===== src/rtl/univ_shift_register.sv =====
// univ_shift_register
//   N-bit universal register with a per-cycle op code and an autonomous burst
//   shifter. It serves as a datapath register and as a serialiser for
//   SPI/UART-style front ends.
//
// Ports
//   clk          rising-edge clock
//   reset_n      asynchronous active-low reset
//   op           per-cycle operation (hold/load/shl/shr/rotl/rotr/asr/clear),
//                used only in IDLE
//   I            parallel load data
//   sin_l        serial in at the LSB, used by left shifts
//   sin_r        serial in at the MSB, used by right shifts
//   burst_start  start-burst request, sampled in IDLE
//   burst_len    number of burst shifts, captured together with burst_start
//   burst_dir    burst direction (0 = left, 1 = right), captured with burst_start
//   Q            register contents
//   sout_l       Q[N-1]
//   sout_r       Q[0]
//   busy         high while a burst is running
//   done         one-cycle pulse after the last burst shift
//
// State  | meaning
// -------+-------------------------------------------------------------
// IDLE   | op codes act on Q; a burst_start request is accepted here
// BURST  | shift once per cycle in the captured direction until count hits 0
module univ_shift_register #(
    parameter int N     = 8,
    parameter int CNT_W = 4
) (
    input  logic             clk,
    input  logic             reset_n,
    input  logic [2:0]       op,
    input  logic [N-1:0]     I,
    input  logic             sin_l,
    input  logic             sin_r,
    input  logic             burst_start,
    input  logic [CNT_W-1:0] burst_len,
    input  logic             burst_dir,
    output logic [N-1:0]     Q,
    output logic             sout_l,
    output logic             sout_r,
    output logic             busy,
    output logic             done
);

    typedef enum logic {
        IDLE  = 1'b0,
        BURST = 1'b1
    } state_t;

    localparam logic [2:0] OP_HOLD  = 3'b000;
    localparam logic [2:0] OP_LOAD  = 3'b001;
    localparam logic [2:0] OP_SHL   = 3'b010;
    localparam logic [2:0] OP_SHR   = 3'b011;
    localparam logic [2:0] OP_ROTL  = 3'b100;
    localparam logic [2:0] OP_ROTR  = 3'b101;
    localparam logic [2:0] OP_ASR   = 3'b110;
    localparam logic [2:0] OP_CLEAR = 3'b111;

    state_t             state_q, state_d;
    logic [N-1:0]       q_r, q_d;
    logic [CNT_W-1:0]   count_q, count_d;
    logic               dir_q, dir_d;
    logic               done_q, done_d;

    always_ff @(posedge clk or negedge reset_n) begin
        if (!reset_n) begin
            state_q <= IDLE;
            q_r     <= '0;
            count_q <= '0;
            dir_q   <= 1'b0;
            done_q  <= 1'b0;
        end else begin
            state_q <= state_d;
            q_r     <= q_d;
            count_q <= count_d;
            dir_q   <= dir_d;
            done_q  <= done_d;
        end
    end

    always_comb begin
        state_d = state_q;
        q_d     = q_r;
        count_d = count_q;
        dir_d   = dir_q;
        done_d  = 1'b0;
        case (state_q)
            IDLE: begin
                if (burst_start) begin
                    // Q holds on the start edge; a zero-length burst just reports done.
                    if (burst_len != '0) begin
                        count_d = burst_len;
                        dir_d   = burst_dir;
                        state_d = BURST;
                    end else begin
                        done_d = 1'b1;
                    end
                end else begin
                    case (op)
                        OP_HOLD:  q_d = q_r;
                        OP_LOAD:  q_d = I;
                        OP_SHL:   q_d = {q_r[N-2:0], sin_l};
                        OP_SHR:   q_d = {sin_r, q_r[N-1:1]};
                        OP_ROTL:  q_d = {q_r[N-2:0], q_r[N-1]};
                        OP_ROTR:  q_d = {q_r[0], q_r[N-1:1]};
                        OP_ASR:   q_d = {q_r[N-1], q_r[N-1:1]};
                        OP_CLEAR: q_d = '0;
                        default:  q_d = q_r;
                    endcase
                end
            end
            BURST: begin
                q_d     = dir_q ? {sin_r, q_r[N-1:1]} : {q_r[N-2:0], sin_l};
                count_d = count_q - CNT_W'(1);
                if (count_q == CNT_W'(1)) begin
                    state_d = IDLE;
                    done_d  = 1'b1;
                end
            end
            default: state_d = IDLE;
        endcase
    end

    assign Q      = q_r;
    assign sout_l = q_r[N-1];
    assign sout_r = q_r[0];
    assign busy   = (state_q == BURST);
    assign done   = done_q;

endmodule

===== config.mk =====
export PLATFORM = ihp-sg13g2
export DESIGN_NAME = univ_shift_register
export DESIGN_NICKNAME = d
export VERILOG_FILES = /design/src/rtl/univ_shift_register.sv
export SDC_FILE = /design/constraint.sdc
export NUM_CORES = 1
export LEC_CHECK = 0
export BUFFER_PORTS_ARGS = -buffer_cell sg13g2_buf_2
export CAP_MARGIN = 15
export CORE_AREA = 18 18 81 84
export CTS_CLUSTER_DIAMETER = 100
export DETAILED_ROUTE_END_ITERATION = 10
export DIE_AREA = 0 0 99 102
export PLACE_DENSITY_LB_ADDON = 0.08
export SETUP_SLACK_MARGIN = 0.2
export SYNTH_ARGS = -nofsm -noshare
export SYNTH_HDL_FRONTEND = slang
export SYNTH_SLANG_ARGS = --single-unit
export TNS_END_PERCENT = 5

===== constraint.sdc =====
create_clock -name clk -period 2.99 [get_ports clk]
set_clock_uncertainty 0.15 [all_clocks]
set_input_delay 0.598 -clock clk [delete_from_list [all_inputs] [get_ports clk]]
set_output_delay 0.598 -clock clk [all_outputs]
set_load 0.03 [all_outputs]

# Word level (Yosys, flattened, before mapping)
# Cells that the tools add are included.
# Widths: inputs -> output; s select.
# word_totals
regBits	15
input_bits	21
out_inout_bits	12
wordCells	42
# op_classes
n_addsub	1
eq_ne	13
mux	15
bitwise_logic	1
n_reduce_logical	6
# op_table
cell	n
$pmux 8 s7	1
$mux 8	2
$pmux 8 s2	1
$eq 3x3->1 const B	4
$ne 2x2->1 const B	5
$mux 4	2
$pmux 4 s2	1
$eq 3x2->1 const B	2
$mux 1	6
$reduce_and 3->1	2
$eq 4x1->1 const B	1
$pmux 1 s2	2
$reduce_and 2->1	2
$reduce_bool 4->1	1
$sub 4x1->4 const B	1
$eq 3x1->1 const B	1
$logic_not 3->1	1
$not 1->1	1

# Longest topological paths before layout
# Gate-level depths: netlist (run 1).
# depth
word_depth	4
depth_mapped	6
depth_no_buf	4

# Worst setup path after synthesis (run 1)
# OpenSTA, ideal clock, no wires.
# synth_path
kind	in2reg
from	input op[1]
to	register q_r[0] (netlist: Q[0])
setup_ps	123
arrival_time_ps	1146
t_required_ps	2717
slack_ps	1571
path_stages	5
path_buffers	1
path_cell_list	buf_8 xnor2_1 o21ai_1 a221oi_1 o21ai_1
# synth_via
elab_chain_cells	4
elab_cells_between_ends	13
cone_classes	eq/ne (8); mux (3); reduce/logical (2)
# synth_rtl
item	line	text
start: declaration	33	input logic [2:0] op,
$eq 3x1->1, or another cell as far along	101	case (op)
$pmux 8 s7	101	
$mux 8	91	if (burst_start) begin
$pmux 8 s2	89	case (state_q)
end signal: assignment	76	q_r <= q_d;
end: declaration	62	logic [N-1:0] q_r, q_d;
# Parallel ways exist; a longest one is shown, timed or not. The select of a mux whose other input is x is not followed.
# A chain may end at the register's enable or synchronous reset.

# Worst setup path in the final report (run 1)
# Same ends and word-level chain as after synthesis.

==> impl_metrics.json, run 1 <==
{
  "status": "completed",
  "critPathLaunch": "op[1]",
  "nets": 186,
  "layout.cell_area.non_filler_sq_um": 2240,
  "routed_wl_mm": 4.03,
  "cts_root_buf": "buf_2",
  "die-area_sq_um": 10100,
  "cts_inserted_buffers": 5,
  "synth_warnings": 1,
  "n_tap_cell": 0,
  "postCtsHoldBufs": 0,
  "post_drt_wl_per_cell_um": 24.6,
  "hold_violations": 0,
  "drtAntennaViolNets": 0,
  "area_growth_syn_to_layout_pct": 12.7,
  "syn-cell-area_sq_um": 1990,
  "rows": 17,
  "placed_area_sq_um": 2190,
  "cp_max_fo": 8,
  "synth_fp_nets": 149,
  "hold_path_class": "reg2reg",
  "syn_inst": 128,
  "drt_iter0_markers": 83,
  "layout.cells.non_filler": 164,
  "path_common_cell": "o21ai_1",
  "grt_max_degree": 9,
  "htree_levels": 2,
  "max_stage_delay_ps": 300,
  "cts_tree": "built",
  "cts_max_path_buffers": 2,
  "setup_viol_count_final": 0,
  "first_pass_iters": 4,
  "timing.rr.start": "busy",
  "power_density_nw_per_um2": 430,
  "crit_family": "compound AO/OA/AOI/OAI gates",
  "holdWs_ps": 179,
  "tightest_slew_ps": 310,
  "leakage_nw": 120,
  "dp_cells": 158,
  "drv_fanout": 0,
  "grt_pass1_wl_mm": 6.40,
  "grt_pass1_vias": 1053,
  "slew_headroom_pct": 87.6,
  "io_pins": 33,
  "layout-drive-gt1-share_pct": 25.6,
  "synth_seq_cells": 15,
  "critPathKind": "in2reg",
  "cts_resized": 0,
  "dp_hpwl_mm": 3.17,
  "rsz0062_at_grt": "no",
  "setup_total_negative_slack_ps": 0,
  "fmax_ghz": 0.662,
  "report.final.slew_viol_count": 0,
  "grt_util_all_layers_pct": 5.78,
  "fin_crit_ps": 1510,
  "clk_latency_ps": 190,
  "hold_path_startpoint": "count_q[2]",
  "critPathSlowestCell": "xnor2_1",
  "diodes": 0,
  "path_buf_inv": 2,
  "cp-start-kind": "primary input",
  "gp_congestion": 0.473,
  "crit_arrival_ps": 1430,
  "clk_pin_slew_worst_paths_ps": 50,
  "path_cells": "buf_2 > buf_1 > xnor2_1 > o21ai_1 > a221oi_1 > o21ai_1",
  "cts_setup_buffers": 0,
  "overflow": 0,
  "routed_via_density": 6.25,
  "fin_util_pct": 55.9,
  "clock_sinks": 15,
  "fin_crit_sh_pct": 50.5,
  "vias": 1025,
  "vdd_drop_max_mv": 2.69,
  "die_height_um": 102,
  "io_buffer_count": 32,
  "required_ps": 2910,
  "end_kind": "flop",
  "maxCapViolCount": 0,
  "route.detailed.drc": 0,
  "die_w_um": 99,
  "synth.avg_cell_area_sq_um": 15.5,
  "netlist-cell-type-count": 29,
  "antenna_found_initial": 0,
  "ys.flop_type": "dfrbpq_1",
  "core_area_sq_um": 4010,
  "start_util_pct": 49.6,
  "ys_seq_area_share_pct": 37.0
}
## layout by cell type, fill, tap and decap left out
cell type / Yosys / routed
nand3b_1: 3 / 3
nand3_1: 2 / 2
mux2_1: 8 / 8
a22oi_1: 9 / 9
nor2_2: 1 / 1
nand2b_1: 9 / 9
nor4_1: 2 / 2
inv_1: 4 / 5
a21oi_1: 15 / 15
nor2b_1: 4 / 4
mux2_2: 1 / 1
and3_1: 1 / 1
a21oi_2: 1 / 1
buf_1: 5 / 9
nor3_1: 3 / 3
xnor2_1: 2 / 2
a221oi_1: 10 / 10
a21o_1: 1 / 1
o21ai_1: 9 / 9
nand2_1: 11 / 11
or2_2: 1 / 1
or3_2: 1 / 1
nor2_1: 2 / 2
or4_1: 1 / 1
xor2_1: 1 / 1
dfrbpq_1: 15 / 15
buf_2: 1 / 37
## layout make-up
| type | instances | area (sq um) |
|---|---|---|
| fill | 239 | 1770 |
| inverter | 4 | 21.8 |
| clock inverter | 1 | 5.44 |
| clock buffer | 5 | 45.4 |
| sequential | 15 | 735 |
| timing repair buffer | 41 | 356 |
| multi-input combinational | 98 | 1080 |
## worst register-to-register path: stages (launching register included)
cell	delay (ps)
dfrbpq_1	200
buf_1	140
buf_1	160
a21oi_2	180
a22oi_1	130
o21ai_1	50
## synthesized netlist by cell type, types with 2 or more instances
cell type / instances / area share (%)
buf_8: 4 / 4.7
nor2b_1: 4 / 1.8
a221oi_1: 10 / 7.3
buf_1: 5 / 1.8
xnor2_1: 2 / 1.5
a21oi_1: 15 / 6.8
dfrbpq_1: 15 / 37
mux2_1: 8 / 7.3
nor4_1: 2 / 1.1
nand3b_1: 3 / 1.9
nand3_1: 2 / 0.91
nor2_1: 2 / 0.73
a22oi_1: 9 / 4.9
nand2_1: 11 / 4.0
nor3_1: 3 / 1.4
o21ai_1: 9 / 4.1
inv_1: 4 / 1.1
nand2b_1: 9 / 4.1
## worst paths after layout
path	to	slack, ps	cells after the start
hold / removal	count_q[2]	180	2
setup / recovery	Q[0]	1480	6
hold reg to reg	count_q[2]	180	2
max in group asynchronous	Q[1]	1880	2
min in group asynchronous	count_q[0]	510	1
setup reg to reg	Q[4]	1840	5
## kinds of logic (layout without fill, tap and decap cells)
family                    count (synthesis)  after routing  share of synthesized area [%]
AOI/OAI and AO/OA                        45             45                           24.5
xor gates and xnor gates                  3              3                           2.19
buffers and inverters                    15             51                           8.85
DFF                                      15             15                           37.0
muxes                                     9              9                           8.30
and+or+nand+nor                          41             41                           19.2
## state kept, by name, summed over array words and instances (netlist names)
signal	flops
done	1
count_q	4
busy	1
Q	8
dir_q	1
## metal layers
layer,GRT usage [%],vias to the layer above,part of all wire [%],wire [um]
Metal5,0,-,0,0
Metal4,0.235,0,1.8,72
Metal3,8.81,17,43,1720
Metal2,14.7,452,56,2240
Metal1,-,556,-,-
## through the flow
| stage | power [mW] | worst slack [ps] |
|---|---|---|
| floorplan | 0.779 | 1570 |
| global placement | 0.881 | 1340 |
| detailed placement | 0.890 | 1310 |
| CTS | 0.969 | 1510 |
| global route | 1.03 | 1420 |
| finish | 0.964 | 1480 |
## report_power, final
group	total, mW	internal [mW]	switching, mW
sequential	0.489	0.407	0.0824
clock	0.0785	0.0340	0.0444
combinational	0.396	0.180	0.216
total	0.964	0.621	0.343
Note: power is estimated with default switching activity, not from simulation.
==> run 2, diff against run 1 <==
CORE_AREA = unset   (was 18 18 81 84)
CORE_UTILIZATION = 48   (was unset)
DIE_AREA = unset   (was 0 0 99 102)
clock period = 1.3 ns   (was 2.99 ns; I/O delays follow)
==> run 2 against run 1 <==
- global-route usage grew 0.61 points
- clock-buffer cell count did not move
- final area increased by 2.1%
- worst hold slack lost 57 ps
- critical path type unchanged
- largest cell class unchanged
- largest power group unchanged
==> impl_metrics.json, run 2 (same netlist as run 1, synthesis figures left out) <==
{
  "status": "completed",
  "post_drt_wl_per_cell_um": 25.6,
  "hold_path_class": "in2reg",
  "cts_tree": "built",
  "swShare_pct": 35.6,
  "layout_commonest_cell": "buf_2",
  "routed_wl_mm": 4.33,
  "fin_crit_ps": 1060,
  "diodes": 0,
  "leakage_nw": 107,
  "pre_cts_slack_ps": 64.4,
  "multi_input_area_sq_um": 1080,
  "fmax_ghz": 0.941,
  "rr_endpoint": "Q[0]",
  "die_w_um": 99.4,
  "power_mw": 2.24,
  "report.final.slew_viol_count": 0,
  "hold_end": "dir_q",
  "setup_viol_count_final": 0,
  "clock_sinks": 15,
  "path_buf_inv": 2,
  "cts_root_buf": "buf_2",
  "drv_fanout": 0,
  "die_height_um": 99.4,
  "maxCapViolCount": 0,
  "setup_total_negative_slack_ps": 0,
  "max_stage_delay_ps": 230,
  "cts_max_path_buffers": 2,
  "hold_violations": 0,
  "grt_util_all_layers_pct": 6.38,
  "path_cells": "buf_2 > buf_1 > and3_1 > a221oi_1 > o21ai_1",
  "grt_max_degree": 9,
  "crit_family": "buffers and inverters",
  "largest_reg_flops": 8,
  "fin_crit_sh_pct": 81.7,
  "power_density_nw_per_um2": 979,
  "nFillCells": 230,
  "critPathSlowestCell": "and3_1",
  "end_kind": "flop",
  "worstRegToRegCells": 4,
  "tightest_slew_ps": 209,
  "antenna_found_initial": 0,
  "placed_area_sq_um": 2220,
  "core_area_sq_um": 3860,
  "p_comb_share_pct": 41.4,
  "n_tap_cell": 0,
  "vias": 1116,
  "clk_latency_ps": 180,
  "drtAntennaViolNets": 0,
  "pwr-share-clk_pct": 8.0,
  "regToRegSetupSlack_ps": 270,
  "final_cell_mix": "buf_2, dfrbpq_1, a21oi_1",
  "overflow": 0,
  "grt_pass1_vias": 1088,
  "slew_headroom_pct": 91.6,
  "p_switching_mw": 0.797,
  "layout.cell_area.non_filler_sq_um": 2290,
  "first_pass_iters": 4,
  "min_path_cells": 2,
  "area_growth_syn_to_layout_pct": 15.1,
  "timing.rr.start": "busy",
  "start_util_pct": 51.5,
  "seq_power_share_pct": 50.6,
  "io_pins": 33,
  "layout-drive-gt1-share_pct": 26.6,
  "gp_congestion": 0.493,
  "rsz0062_at_grt": "yes",
  "drt_iter0_markers": 85,
  "rows": 16,
  "intPower_mw": 1.44,
  "routed_via_density": 6.60,
  "nets": 191,
  "io_buffer_count": 32,
  "regArea_sq_um": 735,
  "vdd_drop_max_mv": 5.54,
  "required_ps": 1190,
  "cp-start-kind": "primary input",
  "clk_pin_slew_worst_paths_ps": 40,
  "cp_max_fo": 8,
  "crit_cells": 5,
  "hold_path_startpoint": "burst_dir",
  "dp_hpwl_mm": 3.36,
  "setup_ws_ps": 238,
  "critPathKind": "in2reg",
  "die-area_sq_um": 9870,
  "htree_levels": 2,
  "route.detailed.drc": 0,
  "postCtsHoldBufs": 0,
  "grt_pass1_wl_mm": 6.75,
  "cts_inserted_buffers": 5,
  "crit_arrival_ps": 960
}
-- run 2: cell types whose count changed in the layout (fill, tap and decap cells not counted), sizes merged --
cell,change
buf,+5
-- run 2: worst reg2reg max path: stages, from the launching register on --
cell and delay (ps):
dfrbpq_1 240, buf_1 160, a21oi_2 170, a22oi_1 110
o21ai_1 60
-- run 2: power groups by stage --
stage	logic [mW]	clock network (mW)	registers, mW
floorplan	0.604	0	1.19
global placement	0.904	0	1.13
detailed placement	0.921	0	1.14
CTS	0.925	0.184	1.13
global route	1.01	0.202	1.17
finish	0.928	0.179	1.13
-- run 2: cell type report --
cell class,count,share of cell area (%)
multi-input cells,98,47.1
flip-flops and latches,15,32.1
repair buffers,46,17.6
clock buffers,5,1.98
inverters,4,0.952
clock inverters,1,0.238
-- run 2: worst max-delay path by stage --
stage	start	end	slack [ps]
floorplan	op[1]	Q[0]	220
global placement	op[0]	Q[0]	90
detailed placement	op[2]	Q[2]	60
CTS	busy	Q[0]	230
global route	op[2]	Q[2]	200
finish	op[2]	Q[2]	240
-- run 2: per-stage QoR --
step | util [%] | hold WS [ps] | std cells
finish | 59.3 | 122 | 169
global route | 59.3 | 108 | 169
CTS | 58.9 | 115 | 168
detailed placement | 57.6 | 163 | 162
global placement | 57.6 | 161 | 162
floorplan | - | 136 | 128
-- run 2: layer usage --
metal / track usage, % / wire, um
Metal2: 16.6 / 2320
Metal3: 9.77 / 1860
Metal4: 0 / 146
Metal5: 0 / 0
-- run 2: what timing repair did --
item,CTS,global route
setup buffers,0,1
endpoints found under the setup margin,0,7
gates resized for setup,0,0
==> run 3, diff against run 2 <==
ABC_AREA = 1   (was unset)
clock period = 0.9 ns   (was 1.3 ns; I/O delays follow)
==> run 3 against run 2 <==
- the flow now finishes with violations (negative setup slack)
- critical path depth stayed put
- critical endpoint is now Q[7]
- clock power is 50% higher
- combinational power is 110% higher
- worst hold slack worse by 100 ps
- critical path type is now reg2reg
- worst setup slack worse by 290 ps
- utilization is 15 points higher
- clock-buffer cell count stayed put
- highest routed layer is now Metal5
- sequential power is 50% higher
- first-iteration DRC count is 26% higher
- sequential share of layout area is 5.8 points lower
- synthesized cell count is 29% higher
- largest power group is now combinational logic
==> impl_metrics.json, run 3 <==
{
  "status": "finished with violations",
  "violations": "negative setup slack",
  "clk_pin_slew_worst_paths_ps": 50,
  "yosysTopAreaCell": "dfrbpq_1",
  "regToRegSetupSlack_ps": -50,
  "crit_cells": 5,
  "power_mw": 3.92,
  "synth.avg_cell_area_sq_um": 11.9,
  "io_pins": 33,
  "nFillCells": 191,
  "grt_max_degree": 9,
  "drv_fanout": 0,
  "cp-start-kind": "flop",
  "ys_seq_area_share_pct": 37.3,
  "placed_area_sq_um": 2510,
  "gp_congestion": 0.510,
  "post_drt_wl_per_cell_um": 20.0,
  "clk_latency_ps": 190,
  "die_w_um": 99.1,
  "holdWs_ps": 21.4,
  "die-area_sq_um": 9810,
  "cts_tree": "built",
  "path_cells": "nor2b_2 > a21oi_2 > o21ai_1 > nor2_1 > a21oi_2",
  "p_switching_mw": 1.46,
  "syn_inst": 165,
  "layout-drive-gt1-share_pct": 30.7,
  "routed_via_density": 5.52,
  "seq_power_share_pct": 43.4,
  "end_kind": "flop",
  "grt_pass1_wl_mm": 7.92,
  "cts_root_buf": "buf_2",
  "cts_max_path_buffers": 2,
  "ys.flop_type": "dfrbpq_1",
  "fin_crit_ps": 950,
  "netlist_top_cells_area": "dfrbpq_1, nand2_1, a21oi_1, nor2_1, o21ai_1",
  "vdd_drop_max_mv": 15.5,
  "core_area_sq_um": 3830,
  "n_tap_cell": 0,
  "multi_input_area_sq_um": 1130,
  "rr_endpoint": "Q[7]",
  "syn-cell-area_sq_um": 1970,
  "drt_iter0_markers": 107,
  "leakage_nw": 81.9,
  "start_util_pct": 51.4,
  "power_density_nw_per_um2": 1380,
  "die_height_um": 99.1,
  "maxCapViolCount": 0,
  "cts_inserted_buffers": 5,
  "slew_headroom_pct": 93.6,
  "hold_path_class": "in2reg",
  "netlist-cell-type-count": 25,
  "drtAntennaViolNets": 0,
  "max_stage_delay_ps": 230,
  "synth.top_cell.area_share_pct": 37.3,
  "pwr-share-clk_pct": 6.8,
  "setup_viol_count_final": 8,
  "fin_crit_sh_pct": 106,
  "swShare_pct": 37.3,
  "synth_fp_nets": 186,
  "cp_max_fo": 7,
  "synth.most_common_cell": "nand2_1",
  "postCtsHoldBufs": 0,
  "worstRegToRegCells": 5,
  "routed_wl_mm": 4.87,
  "rows": 16,
  "timing.rr.start": "busy",
  "critPathSlowestCell": "dfrbpq_2",
  "synth_warnings": 1,
  "setup_ws_ps": -50.1,
  "nets": 266,
  "fmax_ghz": 1.05,
  "dp_hpwl_mm": 3.63,
  "min_path_cells": 3,
  "clock_sinks": 15,
  "grt_pass1_vias": 1319,
  "overflow": 0,
  "hold_path_startpoint": "burst_dir",
  "intPower_mw": 2.46,
  "setup_total_negative_slack_ps": -179,
  "hold_violations": 0,
  "largest_reg_flops": 8,
  "synth_seq_cells": 15,
  "p_comb_share_pct": 49.8,
  "crit_arrival_ps": 870,
  "antenna_found_initial": 0,
  "critPathLaunch": "busy",
  "diodes": 0,
  "area_growth_syn_to_layout_pct": 44.6,
  "hold_end": "dir_q",
  "htree_levels": 2,
  "crit_family": "compound AO/OA/AOI/OAI gates",
  "ys_top_cells_by_count": "nand2_1, nor2_1, a21oi_1",
  "layout.cells.non_filler": 244,
  "vias": 1348,
  "route.detailed.drc": 0,
  "grt_util_all_layers_pct": 7.55,
  "path_buf_inv": 0,
  "first_pass_iters": 4,
  "pre_cts_slack_ps": -257,
  "layout_commonest_cell": "nand2_1",
  "rsz0062_at_grt": "yes",
  "critPathKind": "reg2reg",
  "tightest_slew_ps": 160,
  "dp_cells": 232,
  "path_common_cell": "a21oi_2",
  "layout.cell_area.non_filler_sq_um": 2850,
  "final_cell_mix": "nand2_1, buf_1, buf_2",
  "report.final.slew_viol_count": 0,
  "fin_util_pct": 74.3,
  "regArea_sq_um": 749,
  "io_buffer_count": 32,
  "required_ps": 820
}
## run 3: cell families after synthesis
| kind of cell | after synthesis | synth area share (%) |
|---|---|---|
| buffers and inverters | 22 | 8.01 |
| DFF | 15 | 37.3 |
| xor gates and xnor gates | 1 | 0.737 |
| and+or+nand+nor | 87 | 34.9 |
| AOI/OAI and AO/OA | 40 | 19.1 |
## run 3: tightest hold or removal path: stages
cell,delay [ps]
buf_2,60
nand2_1,30
o21ai_1,40
## run 3: how the worst max path moves through the flow
stage                       to  slack [ps]
after floorplan           Q[7]         -90
after global placement    Q[3]        -230
after detailed placement  Q[3]        -260
after CTS                 Q[7]         -30
after global routing      Q[7]        -120
final                     Q[7]         -50
## run 3: power groups by stage
stage                     registers (mW)  clock network (mW)  logic [mW]
final                               1.70               0.268        1.95
after global routing                1.74               0.308        2.14
after CTS                           1.66               0.275        1.74
after detailed placement            1.63                   0        1.57
after global placement              1.63                   0        1.53
after floorplan                     1.75                   0       0.893
## run 3: layout make-up
cell class,instances,area share (%)
flip-flops and latches,15,26.3
clock inverters,1,0.191
inverters,17,3.89
repair buffers,78,28.4
clock buffers,5,1.59
multi-input cells,128,39.6
## run 3: what timing repair did
item                       4_1_cts  5_1_grt
setup endpoints to repair       27       27
resized for setup               25       21
hold endpoints to repair         0        0
setup buffers                    3        3
pin swaps                        5        2
## run 3: routing by layer
metal | share of wire (%) | track usage [%] | vias to the layer above | wire length (um)
Metal2 | 51 | 19.9 | 587 | 2470
Metal4 | 6.4 | 0.204 | 2 | 312
Metal5 | 0.35 | 0 | - | 17
Metal1 | - | - | 704 | -
Metal3 | 42 | 11.2 | 55 | 2070
